`src/rtl/shell_scheduler.sv`:
```
// shell_scheduler
// Owns the shared pool of tank shells and arbitrates fire requests from two
// tanks. On every frame_clk edge each live shell is either killed, advanced by
// SHELL_STEP along its stored direction, or retired when it leaves the play
// field. At most one new shell is granted per frame, with a per-tank reload
// cooldown and round-robin tie breaking.
//
// Ports
//   frame_clk              frame clock, all state updates on posedge
//   Reset                  asynchronous, active-high reset
//   fire_i[1:0]            level fire request, bit p = tank p
//   tank{0,1}_{x,y}_i      tank positions, sampled on a grant
//   tank{0,1}_dir_i        facing: 0 up, 1 left, 2 down, 3 right
//   kill_i[N-1:0]          collision clear, bit i clears slot i
//   shell_valid_o[N-1:0]   slot i holds a live shell
//   shell_x_o, shell_y_o   slot i position at bits [10i+9:10i]
//   shell_owner_o[N-1:0]   tank that fired slot i
//   grant_o[1:0]           one-frame pulse, bit p = tank p granted this frame
module shell_scheduler #(
  parameter int          NUM_SHELLS = 4,
  parameter logic [9:0]  SHELL_STEP = 10'd4,
  parameter logic [7:0]  COOLDOWN   = 8'd30,
  parameter logic [9:0]  X_MIN      = 10'd1,
  parameter logic [9:0]  X_MAX      = 10'd639,
  parameter logic [9:0]  Y_MIN      = 10'd1,
  parameter logic [9:0]  Y_MAX      = 10'd479
) (
  input  logic                     frame_clk,
  input  logic                     Reset,
  input  logic [1:0]               fire_i,
  input  logic [9:0]               tank0_x_i,
  input  logic [9:0]               tank0_y_i,
  input  logic [9:0]               tank1_x_i,
  input  logic [9:0]               tank1_y_i,
  input  logic [1:0]               tank0_dir_i,
  input  logic [1:0]               tank1_dir_i,
  input  logic [NUM_SHELLS-1:0]    kill_i,
  output logic [NUM_SHELLS-1:0]    shell_valid_o,
  output logic [10*NUM_SHELLS-1:0] shell_x_o,
  output logic [10*NUM_SHELLS-1:0] shell_y_o,
  output logic [NUM_SHELLS-1:0]    shell_owner_o,
  output logic [1:0]               grant_o
);

  localparam int IW = (NUM_SHELLS > 1) ? $clog2(NUM_SHELLS) : 1;

  // Signed 11-bit copies so up/left moves near 0 go negative instead of wrapping.
  localparam logic signed [10:0] STEP_S = signed'({1'b0, SHELL_STEP});
  localparam logic signed [10:0] XMIN_S = signed'({1'b0, X_MIN});
  localparam logic signed [10:0] XMAX_S = signed'({1'b0, X_MAX});
  localparam logic signed [10:0] YMIN_S = signed'({1'b0, Y_MIN});
  localparam logic signed [10:0] YMAX_S = signed'({1'b0, Y_MAX});

  logic [NUM_SHELLS-1:0]    valid_q, valid_d;
  logic [NUM_SHELLS-1:0]    owner_q, owner_d;
  logic [10*NUM_SHELLS-1:0] x_q, x_d, y_q, y_d;
  logic [2*NUM_SHELLS-1:0]  dir_q, dir_d;
  logic [7:0]               cd0_q, cd0_d, cd1_q, cd1_d;
  logic                     last_q, last_d;
  logic [1:0]               grant_q, grant_d;

  logic [10*NUM_SHELLS-1:0] nx_pos, ny_pos;
  logic [NUM_SHELLS-1:0]    in_range;
  logic                     any_free;
  logic [IW-1:0]            free_idx;
  logic                     elig0, elig1, gnt0, gnt1;

  for (genvar i = 0; i < NUM_SHELLS; i++) begin : g_move
    logic signed [10:0] cx, cy, nx, ny;
    logic [1:0]         dir;
    assign dir = dir_q[2*i +: 2];
    assign cx  = signed'({1'b0, x_q[10*i +: 10]});
    assign cy  = signed'({1'b0, y_q[10*i +: 10]});
    assign nx  = (dir == 2'd3) ? cx + STEP_S : (dir == 2'd1) ? cx - STEP_S : cx;
    assign ny  = (dir == 2'd2) ? cy + STEP_S : (dir == 2'd0) ? cy - STEP_S : cy;
    assign in_range[i] = (nx >= XMIN_S) && (nx <= XMAX_S) &&
                         (ny >= YMIN_S) && (ny <= YMAX_S);
    assign nx_pos[10*i +: 10] = nx[9:0];
    assign ny_pos[10*i +: 10] = ny[9:0];
  end

  // Lowest-index free slot, judged on pre-edge occupancy only.
  always_comb begin
    any_free = 1'b0;
    free_idx = '0;
    for (int i = NUM_SHELLS - 1; i >= 0; i--) begin
      if (!valid_q[i]) begin
        any_free = 1'b1;
        free_idx = IW'(i);
      end
    end
  end

  assign elig0 = fire_i[0] && (cd0_q == 8'd0);
  assign elig1 = fire_i[1] && (cd1_q == 8'd0);
  // On a tie the tank that did not win last time goes first.
  assign gnt0  = any_free && elig0 && (!elig1 || last_q);
  assign gnt1  = any_free && elig1 && (!elig0 || !last_q);

  always_comb begin
    valid_d = valid_q;
    owner_d = owner_q;
    x_d     = x_q;
    y_d     = y_q;
    dir_d   = dir_q;
    for (int i = 0; i < NUM_SHELLS; i++) begin
      if (kill_i[i]) begin
        valid_d[i] = 1'b0;
      end else if (valid_q[i]) begin
        if (in_range[i]) begin
          x_d[10*i +: 10] = nx_pos[10*i +: 10];
          y_d[10*i +: 10] = ny_pos[10*i +: 10];
        end else begin
          valid_d[i] = 1'b0;
        end
      end
    end
    // The allocated slot was free before the edge, so it never collides with
    // a move of a live shell; the new shell first advances next frame.
    if (gnt0 || gnt1) begin
      valid_d[free_idx]         = 1'b1;
      owner_d[free_idx]         = gnt1;
      x_d[10*free_idx +: 10]    = gnt1 ? tank1_x_i   : tank0_x_i;
      y_d[10*free_idx +: 10]    = gnt1 ? tank1_y_i   : tank0_y_i;
      dir_d[2*free_idx +: 2]    = gnt1 ? tank1_dir_i : tank0_dir_i;
    end
  end

  always_comb begin
    cd0_d   = gnt0 ? COOLDOWN : ((cd0_q != 8'd0) ? cd0_q - 8'd1 : 8'd0);
    cd1_d   = gnt1 ? COOLDOWN : ((cd1_q != 8'd0) ? cd1_q - 8'd1 : 8'd0);
    last_d  = gnt0 ? 1'b0 : (gnt1 ? 1'b1 : last_q);
    grant_d = {gnt1, gnt0};
  end

  always_ff @(posedge frame_clk or posedge Reset) begin
    if (Reset) begin
      valid_q <= '0;
      owner_q <= '0;
      x_q     <= '0;
      y_q     <= '0;
      dir_q   <= '0;
      cd0_q   <= 8'd0;
      cd1_q   <= 8'd0;
      last_q  <= 1'b1;
      grant_q <= 2'b00;
    end else begin
      valid_q <= valid_d;
      owner_q <= owner_d;
      x_q     <= x_d;
      y_q     <= y_d;
      dir_q   <= dir_d;
      cd0_q   <= cd0_d;
      cd1_q   <= cd1_d;
      last_q  <= last_d;
      grant_q <= grant_d;
    end
  end

  assign shell_valid_o = valid_q;
  assign shell_owner_o = owner_q;
  assign shell_x_o     = x_q;
  assign shell_y_o     = y_q;
  assign grant_o       = grant_q;

endmodule

```
`config.mk`:
```
export PLATFORM = ihp-sg13g2
export DESIGN_NAME = shell_scheduler
export DESIGN_NICKNAME = d
export VERILOG_FILES = /design/src/rtl/shell_scheduler.sv
export SDC_FILE = /design/constraint.sdc
export NUM_CORES = 1
export LEC_CHECK = 0
export BUFFER_PORTS_ARGS = -buffer_cell sg13g2_buf_2
export CORE_ASPECT_RATIO = 1.75
export CORE_UTILIZATION = 59
export DETAILED_ROUTE_END_ITERATION = 6
export PLACE_DENSITY = 0.83
export RECOVER_POWER = 100
export SLEW_MARGIN = 20
export SYNTH_ARGS = -nofsm -noshare
export SYNTH_HDL_FRONTEND = slang
export SYNTH_SLANG_ARGS = --single-unit
```
`constraint.sdc`:
```
create_clock -name frame_clk -period 3 [get_ports frame_clk]
set_input_delay 0.6 -clock frame_clk [delete_from_list [all_inputs] [get_ports frame_clk]]
set_output_delay 0.6 -clock frame_clk [all_outputs]
set_load 0.02 [all_outputs]
```
`ihp-sg13g2_excerpts/config.mk`:
```
# Excerpt of ihp-sg13g2/config.mk
# A value set with ?= is a default, which the design's own settings replace.
export DONT_USE_CELLS += \
sg13g2_lgcp_1 \
sg13g2_sighold \
sg13g2_slgcp_1 \
sg13g2_dfrbp_2
export CORE_MARGIN ?= 17.5
export PLACE_DENSITY ?= 0.65
export MIN_ROUTING_LAYER    ?= Metal2
export MAX_ROUTING_LAYER    ?= Metal5
```
`ihp-sg13g2_excerpts/tech.lef`:
```
# Excerpt of ihp-sg13g2/lef/sg13g2_tech.lef
LAYER Metal2
  TYPE ROUTING ;
  DIRECTION VERTICAL ;
  PITCH 0.48 ;
  WIDTH 0.20 ;
END Metal2
LAYER Metal3
  TYPE ROUTING ;
  DIRECTION HORIZONTAL ;
  PITCH 0.42 ;
  WIDTH 0.20 ;
END Metal3
LAYER Metal4
  TYPE ROUTING ;
  DIRECTION VERTICAL ;
  PITCH 0.48 ;
  WIDTH 0.20 ;
END Metal4
LAYER Metal5
  TYPE ROUTING ;
  DIRECTION HORIZONTAL ;
  PITCH 0.42 ;
  WIDTH 0.20 ;
END Metal5
# Excerpt of ihp-sg13g2/lef/sg13g2_stdcell.lef
SITE CoreSite
  CLASS CORE ;
  SIZE 0.48 BY 3.78 ;
END CoreSite
```
`ihp-sg13g2_excerpts/setRC.tcl`:
```
# Excerpt of ihp-sg13g2/setRC.tcl
# kohm/um and pF/um, for estimates until the routed wires are extracted.
set_layer_rc -layer Metal2 -resistance 2.53519E-03 -capacitance 1.69121E-04
set_layer_rc -layer Metal3 -resistance 1.54329E-03 -capacitance 1.82832E-04
set_layer_rc -layer Metal4 -resistance 6.31424E-04 -capacitance 1.66454E-04
set_layer_rc -layer Metal5 -resistance 6.84051E-04 -capacitance 8.57431E-05
set_wire_rc -signal -resistance 2.07259E-03 -capacitance 1.73072E-04
set_wire_rc -clock -resistance 2.48603E-03 -capacitance 1.44812E-04
```
`ihp-sg13g2_excerpts/cells.lib`:
```
/* Parts of the Liberty data used for synthesis and timing (excerpt, values as in the source). It
   holds, for a selection of cell families, the type with the most total area after synthesis of the
   first run. It also covers part of the worst setup path after synthesis of the first run. Delay
   tables are given for some arcs of that path, cut to the rows and columns near its slews and
   loads. Everything else is left out. */
/* ihp-sg13g2/lib/sg13g2_stdcell_typ_1p20V_25C.lib */
library (sg13g2_stdcell_typ_1p20V_25C) {
  delay_model : table_lookup;
  capacitive_load_unit (1,pf);
  leakage_power_unit : "1pW";
  time_unit : "1ns";
  voltage_unit : "1V";
  nom_temperature : 25;
  nom_voltage : 1.2;
  operating_conditions (sg13g2_stdcell_typ_1p20V_25C) {
    process : 1;
    temperature : 25;
    voltage : 1.2;
  }
  lu_table_template (TIMING_DELAY_7x7ds1) {
    variable_1 : input_net_transition;
    variable_2 : total_output_net_capacitance;
  }
  cell (sg13g2_and2_1) {
    area : 9.072;
    pin (X) {
      direction : "output";
      function : "(A*B)";
      max_capacitance : 0.3;
      timing () {
        related_pin : "A";
        timing_sense : positive_unate;
        timing_type : combinational;
        cell_fall (TIMING_DELAY_7x7ds1) {
          index_1 ("0.0186, 0.0966");
          index_2 ("0.001, 0.0234");
          values ( \
            "0.0563805, 0.112298", \
            "0.0899375, 0.147249" \
          );
        }
      }
    }
    pin (A) {
      direction : "input";
      capacitance : 0.00254256;
      rise_capacitance : 0.00254437;
      fall_capacitance : 0.00254074;
    }
    pin (B) {
      direction : "input";
      capacitance : 0.00253612;
      rise_capacitance : 0.0025895;
      fall_capacitance : 0.00248274;
    }
  }
  cell (sg13g2_buf_8) {
    area : 23.5872;
    pin (X) {
      direction : "output";
      function : "A";
      max_capacitance : 2.4;
      timing () {
        related_pin : "A";
        timing_sense : positive_unate;
        timing_type : combinational;
        cell_rise (TIMING_DELAY_7x7ds1) {
          index_1 ("0.0186, 0.0966, 0.174");
          index_2 ("0.001, 0.1872");
          values ( \
            "0.0558704, 0.128711", \
            "0.0936785, 0.167695", \
            "0.118276, 0.194256" \
          );
        }
      }
    }
    pin (A) {
      direction : "input";
      capacitance : 0.00856578;
      rise_capacitance : 0.00870885;
      fall_capacitance : 0.00842272;
    }
  }
  cell (sg13g2_dfrbpq_1) {
    area : 48.9888;
    cell_leakage_power : 510.516;
    pin (Q) {
      direction : "output";
      function : "IQ";
      max_capacitance : 0.3;
      timing () {
        related_pin : "CLK";
        timing_sense : non_unate;
        timing_type : rising_edge;
        cell_fall (TIMING_DELAY_7x7ds1) {
          index_1 ("0.0186, 0.0966, 0.174");
          index_2 ("0.0234, 0.039, 0.0648");
          values ( \
            "0.209118, 0.243731, 0.300859", \
            "0.246853, 0.281603, 0.338701", \
            "0.272107, 0.306819, 0.363899" \
          );
        }
      }
    }
    pin (CLK) {
      direction : "input";
      capacitance : 0.00276968;
      rise_capacitance : 0.00296935;
      fall_capacitance : 0.00253673;
    }
    pin (D) {
      direction : "input";
      capacitance : 0.00141962;
      rise_capacitance : 0.00140953;
      fall_capacitance : 0.00142972;
    }
    pin (RESET_B) {
      direction : "input";
      capacitance : 0.00508666;
      rise_capacitance : 0.00509659;
      fall_capacitance : 0.00507838;
    }
    ff (IQ,IQN) {
      clear : "RESET_B'";
      clocked_on : "CLK";
      next_state : "D";
    }
  }
  cell (sg13g2_mux2_1) {
    area : 18.144;
    cell_leakage_power : 246.339;
    pin (X) {
      direction : "output";
      function : "(!S*A0)+(S*A1)";
      max_capacitance : 0.3;
    }
    pin (A0) {
      direction : "input";
      capacitance : 0.00278055;
      rise_capacitance : 0.00282301;
      fall_capacitance : 0.00273808;
    }
    pin (A1) {
      direction : "input";
      capacitance : 0.00288461;
      rise_capacitance : 0.0029269;
      fall_capacitance : 0.00284232;
    }
    pin (S) {
      direction : "input";
      capacitance : 0.00505031;
      rise_capacitance : 0.00509659;
      fall_capacitance : 0.00500403;
    }
  }
  cell (sg13g2_nand3b_1) {
    area : 12.7008;
    pin (Y) {
      direction : "output";
      function : "!(!A_N*B*C)";
      max_capacitance : 0.3;
      timing () {
        related_pin : "C";
        timing_sense : negative_unate;
        timing_type : combinational;
        cell_fall (TIMING_DELAY_7x7ds1) {
          index_1 ("0.0186, 0.0966, 0.174");
          index_2 ("0.001, 0.0234");
          values ( \
            "0.0602347, 0.196311", \
            "0.0852217, 0.226951", \
            "0.10193, 0.253028" \
          );
        }
      }
    }
    pin (A_N) {
      direction : "input";
      capacitance : 0.00222256;
      rise_capacitance : 0.00225252;
      fall_capacitance : 0.00219259;
    }
    pin (B) {
      direction : "input";
      capacitance : 0.00297309;
      rise_capacitance : 0.00307879;
      fall_capacitance : 0.00286738;
    }
    pin (C) {
      direction : "input";
      capacitance : 0.00298984;
      rise_capacitance : 0.00311115;
      fall_capacitance : 0.00286853;
    }
  }
  cell (sg13g2_o21ai_1) {
    area : 9.072;
    cell_leakage_power : 126.64;
    pin (Y) {
      direction : "output";
      function : "!((A1+A2)*B1)";
      max_capacitance : 0.3;
      timing () {
        related_pin : "A1";
        timing_sense : negative_unate;
        timing_type : combinational;
        cell_fall (TIMING_DELAY_7x7ds1) {
          index_1 ("0.0186, 0.0966");
          index_2 ("0.001, 0.0234");
          values ( \
            "0.0463427, 0.141384", \
            "0.0732122, 0.176555" \
          );
        }
      }
    }
    pin (A1) {
      direction : "input";
      capacitance : 0.00337155;
      rise_capacitance : 0.00346418;
      fall_capacitance : 0.00327892;
    }
    pin (A2) {
      direction : "input";
      capacitance : 0.0033406;
      rise_capacitance : 0.00352754;
      fall_capacitance : 0.00315366;
    }
    pin (B1) {
      direction : "input";
      capacitance : 0.00320963;
      rise_capacitance : 0.00329962;
      fall_capacitance : 0.00311964;
    }
  }
}
```
# The excerpt's cells in the synthesized netlist of the first run
synth_cell_usage:
  columns: ["cell", "count", "area_um2"]
  rows:
  - ["dfrbpq_1", 115, 5633.7]
  - ["o21ai_1", 111, 1007.0]
  - ["mux2_1", 42, 762.0]
  - ["and2_1", 40, 362.9]
  - ["buf_8", 9, 212.3]
  - ["nand3b_1", 7, 88.9]
  - ["other types (32)", 742, 7467.1]
  - ["total", 1066, 15533.9]

# Cell delays on the worst setup path before layout of the first run
# No wires, ideal clock.
synth_path_start:
  kind: "reg-to-reg"
  launch_clk_at_ns: 0.0000
synth_arcs:
  columns: ["cell", "arc", "edge_in_out", "in_slew_ns", "load_pF", "cell_delay_ns", "out_arrival_ns"]
  rows:
  - ["dfrbpq_1", "CLK->Q", "rise->fall", 0.0000, 0.0284, 0.2112, 0.2112]
  - ["buf_8", "A->X", "fall->fall", 0.0936, 0.0300, 0.1092, 0.3204]
  - ["nor4_2", "B->Y", "fall->rise", 0.0292, 0.0180, 0.2120, 0.5324]
  - ["and4_1", "B->X", "rise->rise", 0.2105, 0.0087, 0.2186, 0.7510]
  - ["buf_8", "A->X", "rise->rise", 0.0635, 0.0114, 0.0818, 0.8328]
  - ["o21ai_1", "A1->Y", "rise->fall", 0.0215, 0.0056, 0.0669, 0.8996]
  - ["and2_1", "A->X", "fall->fall", 0.0679, 0.0030, 0.0825, 0.9822]
  - ["a221oi_1", "A2->Y", "fall->rise", 0.0220, 0.0039, 0.1454, 1.1276]
  - ["buf_4", "A->X", "rise->rise", 0.1198, 0.0358, 0.1506, 1.2782]
  - ["buf_16", "A->X", "rise->rise", 0.0556, 0.0310, 0.0798, 1.3580]
  - ["nand3b_1", "C->Y", "rise->fall", 0.0234, 0.0050, 0.0865, 1.4445]
  - ["xor2_1", "B->X", "fall->fall", 0.0700, 0.0060, 0.1153, 1.5598]
  - ["a21oi_2", "A2->Y", "fall->rise", 0.0703, 0.0014, 0.0705, 1.6303]
synth_capture:
  t_arrival_ns: 1.6303
  required_ns: 2.8787
  path_slack_ns: 1.2484

==> results of run 1 <==
-- routing by layer --
metal   vias up  wire length [um]
Metal4        4              3790
Metal2     4204             20000
Metal1     4204                 -
Metal5        -                31
Metal3      529             15900
-- worst max-delay path, stage by stage (launching register included) --
cell	delay [ns]
dfrbpq_1	0.25
buf_1	0.16
or4_1	0.22
nor3_1	0.21
nand4_1	0.21
xor2_1	0.13
nand4_1	0.16
nor4_1	0.47
buf_1	0.29
nor2_1	0.11
inv_1	0.15
o21ai_1	0.11
-- cells in the mapped netlist, drive strengths merged (11+ instances only) --
library cell / instances / area, um2
nor4: 32 / 435
nor2b: 18 / 167
nand4: 28 / 305
inv: 38 / 209
a22oi: 26 / 282
nand2b: 27 / 245
mux2: 42 / 762
xor2: 30 / 435
a21o: 11 / 140
or3: 15 / 191
dfrbpq: 115 / 5630
nor3: 32 / 305
or2: 22 / 200
o21ai: 111 / 1010
a21oi: 60 / 561
nand2: 94 / 689
nor2: 69 / 508
and2: 40 / 363
xnor2: 31 / 450
buf: 111 / 1180
and4: 17 / 247
nand3: 60 / 544
-- cell type report --
class | count | share of cell area, %
Clock buffer | 49 | 8.50
Clock inverter | 13 | 0.400
Multi-Input combinational cell | 802 | 47.8
Inverter | 38 | 1.17
Timing Repair Buffer | 237 | 10.2
Sequential cell | 115 | 31.9
-- kinds of logic (layout without fill, tap and decap cells) --
group | Yosys count | count (layout) | synth area share [%]
compound gates | 217 | 217 | 13.6
xor+xnor | 61 | 61 | 5.70
buf+inv | 149 | 337 | 8.95
flops | 115 | 115 | 36.3
mux | 49 | 49 | 6.62
simple gates | 475 | 475 | 28.8
-- sequential cells by signal, indices dropped and copies added (netlist names) --
signal and flops:
shell_valid_o 4, cd1_q 8, grant_o 2, last_q 1, shell_owner_o 4, shell_y_o 40
dir_q 8, cd0_q 8, shell_x_o 40
-- power by group through the flow --
stage | registers [mW] | logic [mW] | clock network (mW)
after floorplan | 2.82 | 1.07 | 0
after global routing | 2.84 | 1.66 | 2.32
after CTS | 2.81 | 1.56 | 2.23
final | 2.80 | 1.52 | 2.24
after detailed placement | 2.82 | 1.54 | 0
after global placement | 2.81 | 1.51 | 0
-- worst paths after layout --
kind / end
hold / removal: shell_owner_o[3]
max in group asynchronous: shell_y_o[38]
hold reg to reg: shell_owner_o[3]
setup / recovery: shell_y_o[16]
min in group asynchronous: shell_x_o[19]
setup reg to reg: shell_y_o[16]
==> out/results.ini, run 1 <==
[floorplanning]
rows = 56
core_area_um2 = 25900
taps = 0
die_y_um = 250
ios = 142
start_util_pct = 60.0
die_area_um2 = 39400
fp.dieW_um = 158

[synth]
ys_types = 38
synthesis.nets = 1118
seq_area_frac_synth_pct = 36.3
syn_avg_cell_area_um2 = 14.6
ys_warn_count = 1
syn-cell-area_um2 = 15500
synthCells = 1066
synthFlopType = dfrbpq_1
ys_ff_latch = 115

[placed_design]
gp_congestion = 0.569
dp_worst_setup_slack_ns = 0.634
hpwl_mm = 31.0
placedCellCount = 1192
place.port_buffers = 141
dpl-instance-area_um2 = 16300

[pwr]
p_comb_share_pct = 23.2
pwr-share-clk_pct = 34.1
switching_share_pct = 28.0
internal-power_mw = 4.72
p_total_mw = 6.56
peakVddDrop_v = 0.00825
p_per_area_nw_per_um2 = 371
seqPwrFrac_pct = 42.7
p_leak_nw = 625
p_sw_mw = 1.84

[global_route]
track_usage_pct = 13.5
grtUsagemetal2_pct = 35.6
overflow = 0
grt_use_metal4_pct = 1.74
use_metal3_pct = 18.3
grt_pass1_vias = 8278
grt_pass1_wl_mm = 59.8
grt_antenna_before_repair = 0
gr-max-usage-layer = Metal2
grt_start_max_net_pins = 17

[setup_path]
worst_setup_path_start_kind = flip-flop
crit_arrival_ns = 2.84
endpoint_kind = flip-flop
reg2reg_from = dir_q[3]
r2r_slack_ns = 0.39
worstRegToRegCells = 11
critPathKind = reg -> reg
worst-path-max-fanout = 8
crit_required_ns = 3.23
crit_start = dir_q[3]

[layout]
final_cell_mix = 186 x buf_1, 115 x dfrbpq_1, 111 x o21ai_1, 93 x nand2_1, 68 x nor2_1
multi_input_area_um2 = 8460
final_nets = 1295
seq_area_um2 = 5630
syn_to_final_growth_pct = 13.9
fillers = 1282
final_common_cell = buf_1
drive_above_1_share_pct = 8.85
diodes = 0
final_cell_count_no_fill = 1254
final_cell_area_um2 = 17700
final_core_util_pct = 68.3

[worst_hold_path]
hold_start = shell_owner_o[3]
hold_path.class = reg -> reg
min_path_cells = 2

[sta]
finalHoldViolations = 0
holdWs_ns = 0.285
fin_worst_skew_ns = 0.00596
slew_headroom_pct = 79.0
slew_violations = 0
fmax_ghz = 0.384
worst_pin_slew_ns = 0.526
fin_crit_sh_pct = 86.9
setup_violations = 0
setup_ws_ns = 0.394
drv_fanout = 1
rsz0062_at_grt = no
min_period_ns = 2.61
tns_ns = 0

[clocking]
clk_path_buf_depth = 3
clk_pin_slew_ns = 0.02
postCtsSetupBuffers = 0
cts_tree = built
htree_levels = 5
clkLatencyLatePin_ns = 0.36
hold_buffers = 0
cts_buffers = 49
cts-root-buf = buf_8
cts_sinks = 115
cts-resized-gates = 0

[run]
maxCapViolCount = 0

[detailed_routing]
drc = 0
drtAntennaViolNets = 0
viasPerCell = 7.13
dr.first_iter.drc_count = 723
wl_per_cell_um = 31.7
vias = 8941
routed_wl_mm = 39.7
first_pass_iters = 5

[status]
violations = fanout limit
run_status = finished with violations

No activity file was read; power rests on OpenSTA's default activity.
==> inputs of run 2 (changes only) <==
--- a/config.mk
+++ b/config.mk
@@ -7,9 +7,10 @@
 export LEC_CHECK = 0
 export BUFFER_PORTS_ARGS = -buffer_cell sg13g2_buf_2
 export CORE_ASPECT_RATIO = 1.75
-export CORE_UTILIZATION = 59
+export CORE_UTILIZATION = 60
+export CTS_BUF_LIST = sg13g2_buf_8
 export DETAILED_ROUTE_END_ITERATION = 6
-export PLACE_DENSITY = 0.83
+export PLACE_DENSITY = 0.84
 export RECOVER_POWER = 100
 export SLEW_MARGIN = 20
 export SYNTH_ARGS = -nofsm -noshare
==> out/results.ini, run 2 (synthesized netlist as in run 1, its figures left out) <==
[detailed_routing]
wl_metal3_mm = 15.9
drtAntennaViolNets = 0
routed_wl_mm = 39.5
viasPerCell = 7.26
drt-metal2-wl_mm = 19.5
vias = 9157
wl_metal4_mm = 3.99
first_pass_iters = 5
wl_per_cell_um = 31.3
dr.first_iter.drc_count = 910
drc = 0

[sta]
drv_fanout = 1
slew_headroom_pct = 77.9
min_period_ns = 2.48
setup_violations = 0
fin_worst_skew_ns = 0.00374
fin_crit_sh_pct = 82.6
rsz0062_at_grt = no
tns_ns = 0
slew_violations = 0
fmax_ghz = 0.403
worst_pin_slew_ns = 0.555
finalHoldViolations = 0

[global_route]
grt_pass1_vias = 8311
grt_antenna_before_repair = 0
grt_pass1_wl_mm = 59.8
overflow = 0
track_usage_pct = 13.6
grt_start_max_net_pins = 17

[floorplanning]
core_area_um2 = 25100
fp.dieW_um = 157
die_y_um = 248
taps = 0
ios = 142
start_util_pct = 61.8
rows = 55
die_area_um2 = 38800

[setup_path]
crit_required_ns = 3.19
endpoint_kind = flip-flop
crit_slowest_cell = a221oi_1
critPathKind = reg -> reg
cp_slowest_stage_delay_ns = 0.47
path_common_cell = a221oi_1
worst_setup_path_start_kind = flip-flop
crit_arrival_ns = 2.67
worst-path-max-fanout = 8
worstRegToRegCells = 9
cp_cell_sequence = nor4_1, and4_1, o21ai_1, and2_1, a221oi_1, buf_1, nand2_2, a221oi_1, or2_1

[clocking]
cts_buffers = 49
cts_tree = built
clk_pin_slew_ns = 0.03
cts-root-buf = buf_8
postCtsSetupBuffers = 0
hold_buffers = 0
clkLatencyLatePin_ns = 0.30
cts-resized-gates = 0
clk_path_buf_depth = 3
cts_sinks = 115
htree_levels = 5

[layout]
final_core_util_pct = 69.1
final_cell_mix = 193 x buf_1, 115 x dfrbpq_1, 111 x o21ai_1, 92 x nand2_1, 68 x nor2_1
final_cell_count_no_fill = 1261
diodes = 0
final_nets = 1302
final_common_cell = buf_1
syn_to_final_growth_pct = 11.9
drive_above_1_share_pct = 8.80

[placed_design]
hpwl_mm = 30.8
gp_congestion = 0.583
place.port_buffers = 141
placedCellCount = 1199

[run]
maxCapViolCount = 0

[status]
run_status = finished with violations
violations = fanout limit

[pwr]
peakVddDrop_v = 0.00706
p_leak_nw = 586
p_per_area_nw_per_um2 = 352

[worst_hold_path]
min_path_cells = 1
hold_path.class = reg -> reg

run 2: cell count changes in the layout (fill, tap and decap cells not counted), moves of 2 or more:
cell	before	now
buf_16	16	0
buf_8	33	49
buf_1	186	193
nor4_1	27	29
nor4_2	5	3
run 2: final timing paths:
check,from,end,slack (ns)
max in group asynchronous,Reset,shell_y_o[4],1.64
hold / removal,cd1_q[7],cd1_q[7],0.29
hold reg to reg,cd1_q[7],cd1_q[7],0.29
min in group asynchronous,Reset,last_q,0.63
setup reg to reg,dir_q[7],shell_y_o[35],0.52
setup / recovery,dir_q[7],shell_y_o[35],0.52
run 2: metrics by stage:
stage / setup slack (ns) / power [mW] / hold WS, ns / instance area [um2]
global route: 0.295 / 6.35 / 0.301 / 17400
floorplan: 0.220 / 3.89 / 0.267 / 15500
finish: 0.521 / 6.12 / 0.291 / 17400
detailed placement: 0.738 / 4.36 / 0.280 / 16400
CTS: 0.658 / 6.14 / 0.287 / 17600
global placement: 0.796 / 4.32 / 0.272 / 16400
run 2: layout make-up:
| type | count | area (um2) |
|---|---|---|
| Inverter | 38 | 207 |
| Timing Repair Buffer | 244 | 1860 |
| Clock buffer | 49 | 1160 |
| Fill cell | 1254 | 7770 |
| Multi-Input combinational cell | 802 | 8450 |
| Sequential cell | 115 | 5630 |
| Clock inverter | 13 | 70.8 |
run 2: power breakdown:
| group | total (mW) | switching [mW] | internal (mW) |
|---|---|---|---|
| Combinational | 1.53 | 0.924 | 0.601 |
| Clock | 1.79 | 0.586 | 1.20 |
| Sequential | 2.80 | 0.269 | 2.53 |
run 2: layer usage:
layer   GRT usage [%]  vias up  share of wire (%)
Metal5              0        -               0.28
Metal2           36.1     4341                 49
Metal3           18.8      578                 40
Metal4           1.24       21                 10
Metal1              -     4217                  -
run 2: critical path: cells and delay by family (launching register included):
family / cells / cell delay (ns)
DFF: 1 / 0.26
buffers and inverters: 1 / 0.29
and+or+nand+nor: 5 / 1.04
AOI/OAI and AO/OA: 3 / 0.76
==> inputs of run 3 (changes only) <==
--- a/config.mk
+++ b/config.mk
@@ -7,10 +7,10 @@
 export LEC_CHECK = 0
 export BUFFER_PORTS_ARGS = -buffer_cell sg13g2_buf_2
 export CORE_ASPECT_RATIO = 1.75
-export CORE_UTILIZATION = 60
+export CORE_UTILIZATION = 54
 export CTS_BUF_LIST = sg13g2_buf_8
 export DETAILED_ROUTE_END_ITERATION = 6
-export PLACE_DENSITY = 0.84
+export PLACE_DENSITY = 0.8
 export RECOVER_POWER = 100
 export SLEW_MARGIN = 20
 export SYNTH_ARGS = -nofsm -noshare
==> constraint.sdc (replaced) <==
create_clock -name frame_clk -period 2.25 [get_ports frame_clk]
set_input_delay 0.45 -clock frame_clk [delete_from_list [all_inputs] [get_ports frame_clk]]
set_output_delay 0.45 -clock frame_clk [all_outputs]
set_load 0.02 [all_outputs]
==> out/results.ini, run 3 (synthesized netlist as in run 1, its figures left out) <==
[floorplanning]
rows = 58
ios = 142
taps = 0
die_area_um2 = 42300
die_y_um = 259
start_util_pct = 55.5
core_area_um2 = 28000
fp.dieW_um = 163

[sta]
fin_crit_sh_pct = 91.6
tns_ns = 0
drv_fanout = 1
fin_worst_skew_ns = 0.00842
slew_violations = 0
finalHoldViolations = 0
setup_violations = 0
slew_headroom_pct = 83.8
holdWs_ns = 0.293
min_period_ns = 2.06
rsz0062_at_grt = no
fmax_ghz = 0.485
worst_pin_slew_ns = 0.407

[pwr]
p_comb_share_pct = 25.0
p_per_area_nw_per_um2 = 464
pwr-share-clk_pct = 29.3
p_total_mw = 8.16
switching_share_pct = 29.0
seqPwrFrac_pct = 45.6
internal-power_mw = 5.80
p_sw_mw = 2.37
p_leak_nw = 740
peakVddDrop_v = 0.00713

[setup_path]
reg2reg_from = shell_y_o[12]
path_buf_inv = 1
cp_slowest_stage_delay_ns = 0.26
path_common_cell = nand4_1
crit_slowest_cell = or4_1
cp_cell_sequence = or4_1, nor3_1, nand4_1, xor2_1, nand4_1, nor4_2, buf_1, mux2_1, o21ai_1
crit_required_ns = 2.41
worst-path-max-fanout = 8
crit_family = simple AND/OR/NAND/NOR gates
crit_start = shell_y_o[12]
critPathKind = reg -> reg
endpoint_kind = flip-flop
crit_arrival_ns = 2.22
worst_setup_path_start_kind = flip-flop

[clocking]
cts_sinks = 115
clkLatencyLatePin_ns = 0.30
clk_path_buf_depth = 3
hold_buffers = 0
cts-root-buf = buf_8
cts_buffers = 49
clk_pin_slew_ns = 0.02
cts_tree = built
htree_levels = 5

[detailed_routing]
wl_per_cell_um = 30.6
viasPerCell = 6.95
wl_metal3_mm = 15.9
wl_metal4_mm = 3.52
drc = 0
routed.top_layer = Metal5
vias = 8907
first_pass_iters = 5
drtAntennaViolNets = 0
routed_wl_mm = 39.2
drt-metal2-wl_mm = 19.7
dr.first_iter.drc_count = 846

[layout]
drive_above_1_share_pct = 9.44
syn_to_final_growth_pct = 13.3
final_core_util_pct = 62.9
fillers = 1510
final_cell_mix = 209 x buf_1, 115 x dfrbpq_1, 111 x o21ai_1, 93 x nand2_1, 67 x nor2_1
final_common_cell = buf_1
final_cell_count_no_fill = 1282
final_nets = 1323
diodes = 0

[global_route]
grt_antenna_before_repair = 0
grt_pass1_wl_mm = 59.7
grt_pass1_vias = 8342
grt_start_max_net_pins = 17
overflow = 0
track_usage_pct = 12.4

[status]
run_status = finished with violations
violations = fanout limit

[worst_hold_path]
hold_start = cd0_q[7]
hold_path.class = reg -> reg

[placed_design]
hpwl_mm = 31.4
placedCellCount = 1218
gp_congestion = 0.607
place.port_buffers = 141

[run]
maxCapViolCount = 0

[run 3: changes by cell type in the layout (fill, tap and decap cells not counted)]
cell / delta
nand2_1: +1
nor2_2: +1
nor2_1: -1
nor3_1: +1
buf_2: +3
nor3_2: -1
buf_1: +16
nor4_2: +6
nor4_1: -6
nand2_2: -1
buf_4: +2
[run 3: power by group through the flow]
stage          clock network [mW]  registers [mW]  logic (mW)
2_1_floorplan                   0            3.75        1.43
3_3_place_gp                    0            3.73        2.05
3_5_place_dp                    0            3.74        2.08
4_1_cts                      2.37            3.73        2.10
5_1_grt                      2.48            3.77        2.23
6_report                     2.40            3.72        2.04
[run 3: cell type report]
cell class,instances,area [um2],area share (%)
clock buffer,49,1160,6.56
clock inverter,13,70.8,0.402
sequential,115,5630,32.0
inverter,38,207,1.17
multi-input combinational,802,8510,48.3
timing repair buffer,265,2040,11.6
[run 3: worst paths after layout]
check / end / cells after the start / slack [ns]
max: shell_y_o[13] / 9 / 0.19
min: cd0_q[7] / 1 / 0.29
max reg2reg: shell_y_o[13] / 9 / 0.19
min reg2reg: cd0_q[7] / 1 / 0.29
max in group asynchronous: shell_x_o[4] / 5 / 0.96
min in group asynchronous: shell_x_o[19] / 2 / 0.51
[run 3: per-layer routing]
metal,vias to the layer above,global-route usage (%)
Metal1,4258,-
Metal2,4172,32.5
Metal3,475,17.4
Metal4,2,1.16
Metal5,-,0
[run 3: what timing repair did]
item / CTS / global route
setup buffers: 0 / 2
resized for setup: 0 / 1
endpoints found under the setup margin: 0 / 3
[run 3: stage by stage]
stage / cell area, um2 / worst slack (ns)
2_1_floorplan: 15500 / 0.498
3_3_place_gp: 16500 / 0.204
3_5_place_dp: 16500 / 0.138
4_1_cts: 17800 / 0.116
5_1_grt: 17600 / 0.0261
6_report: 17600 / 0.189
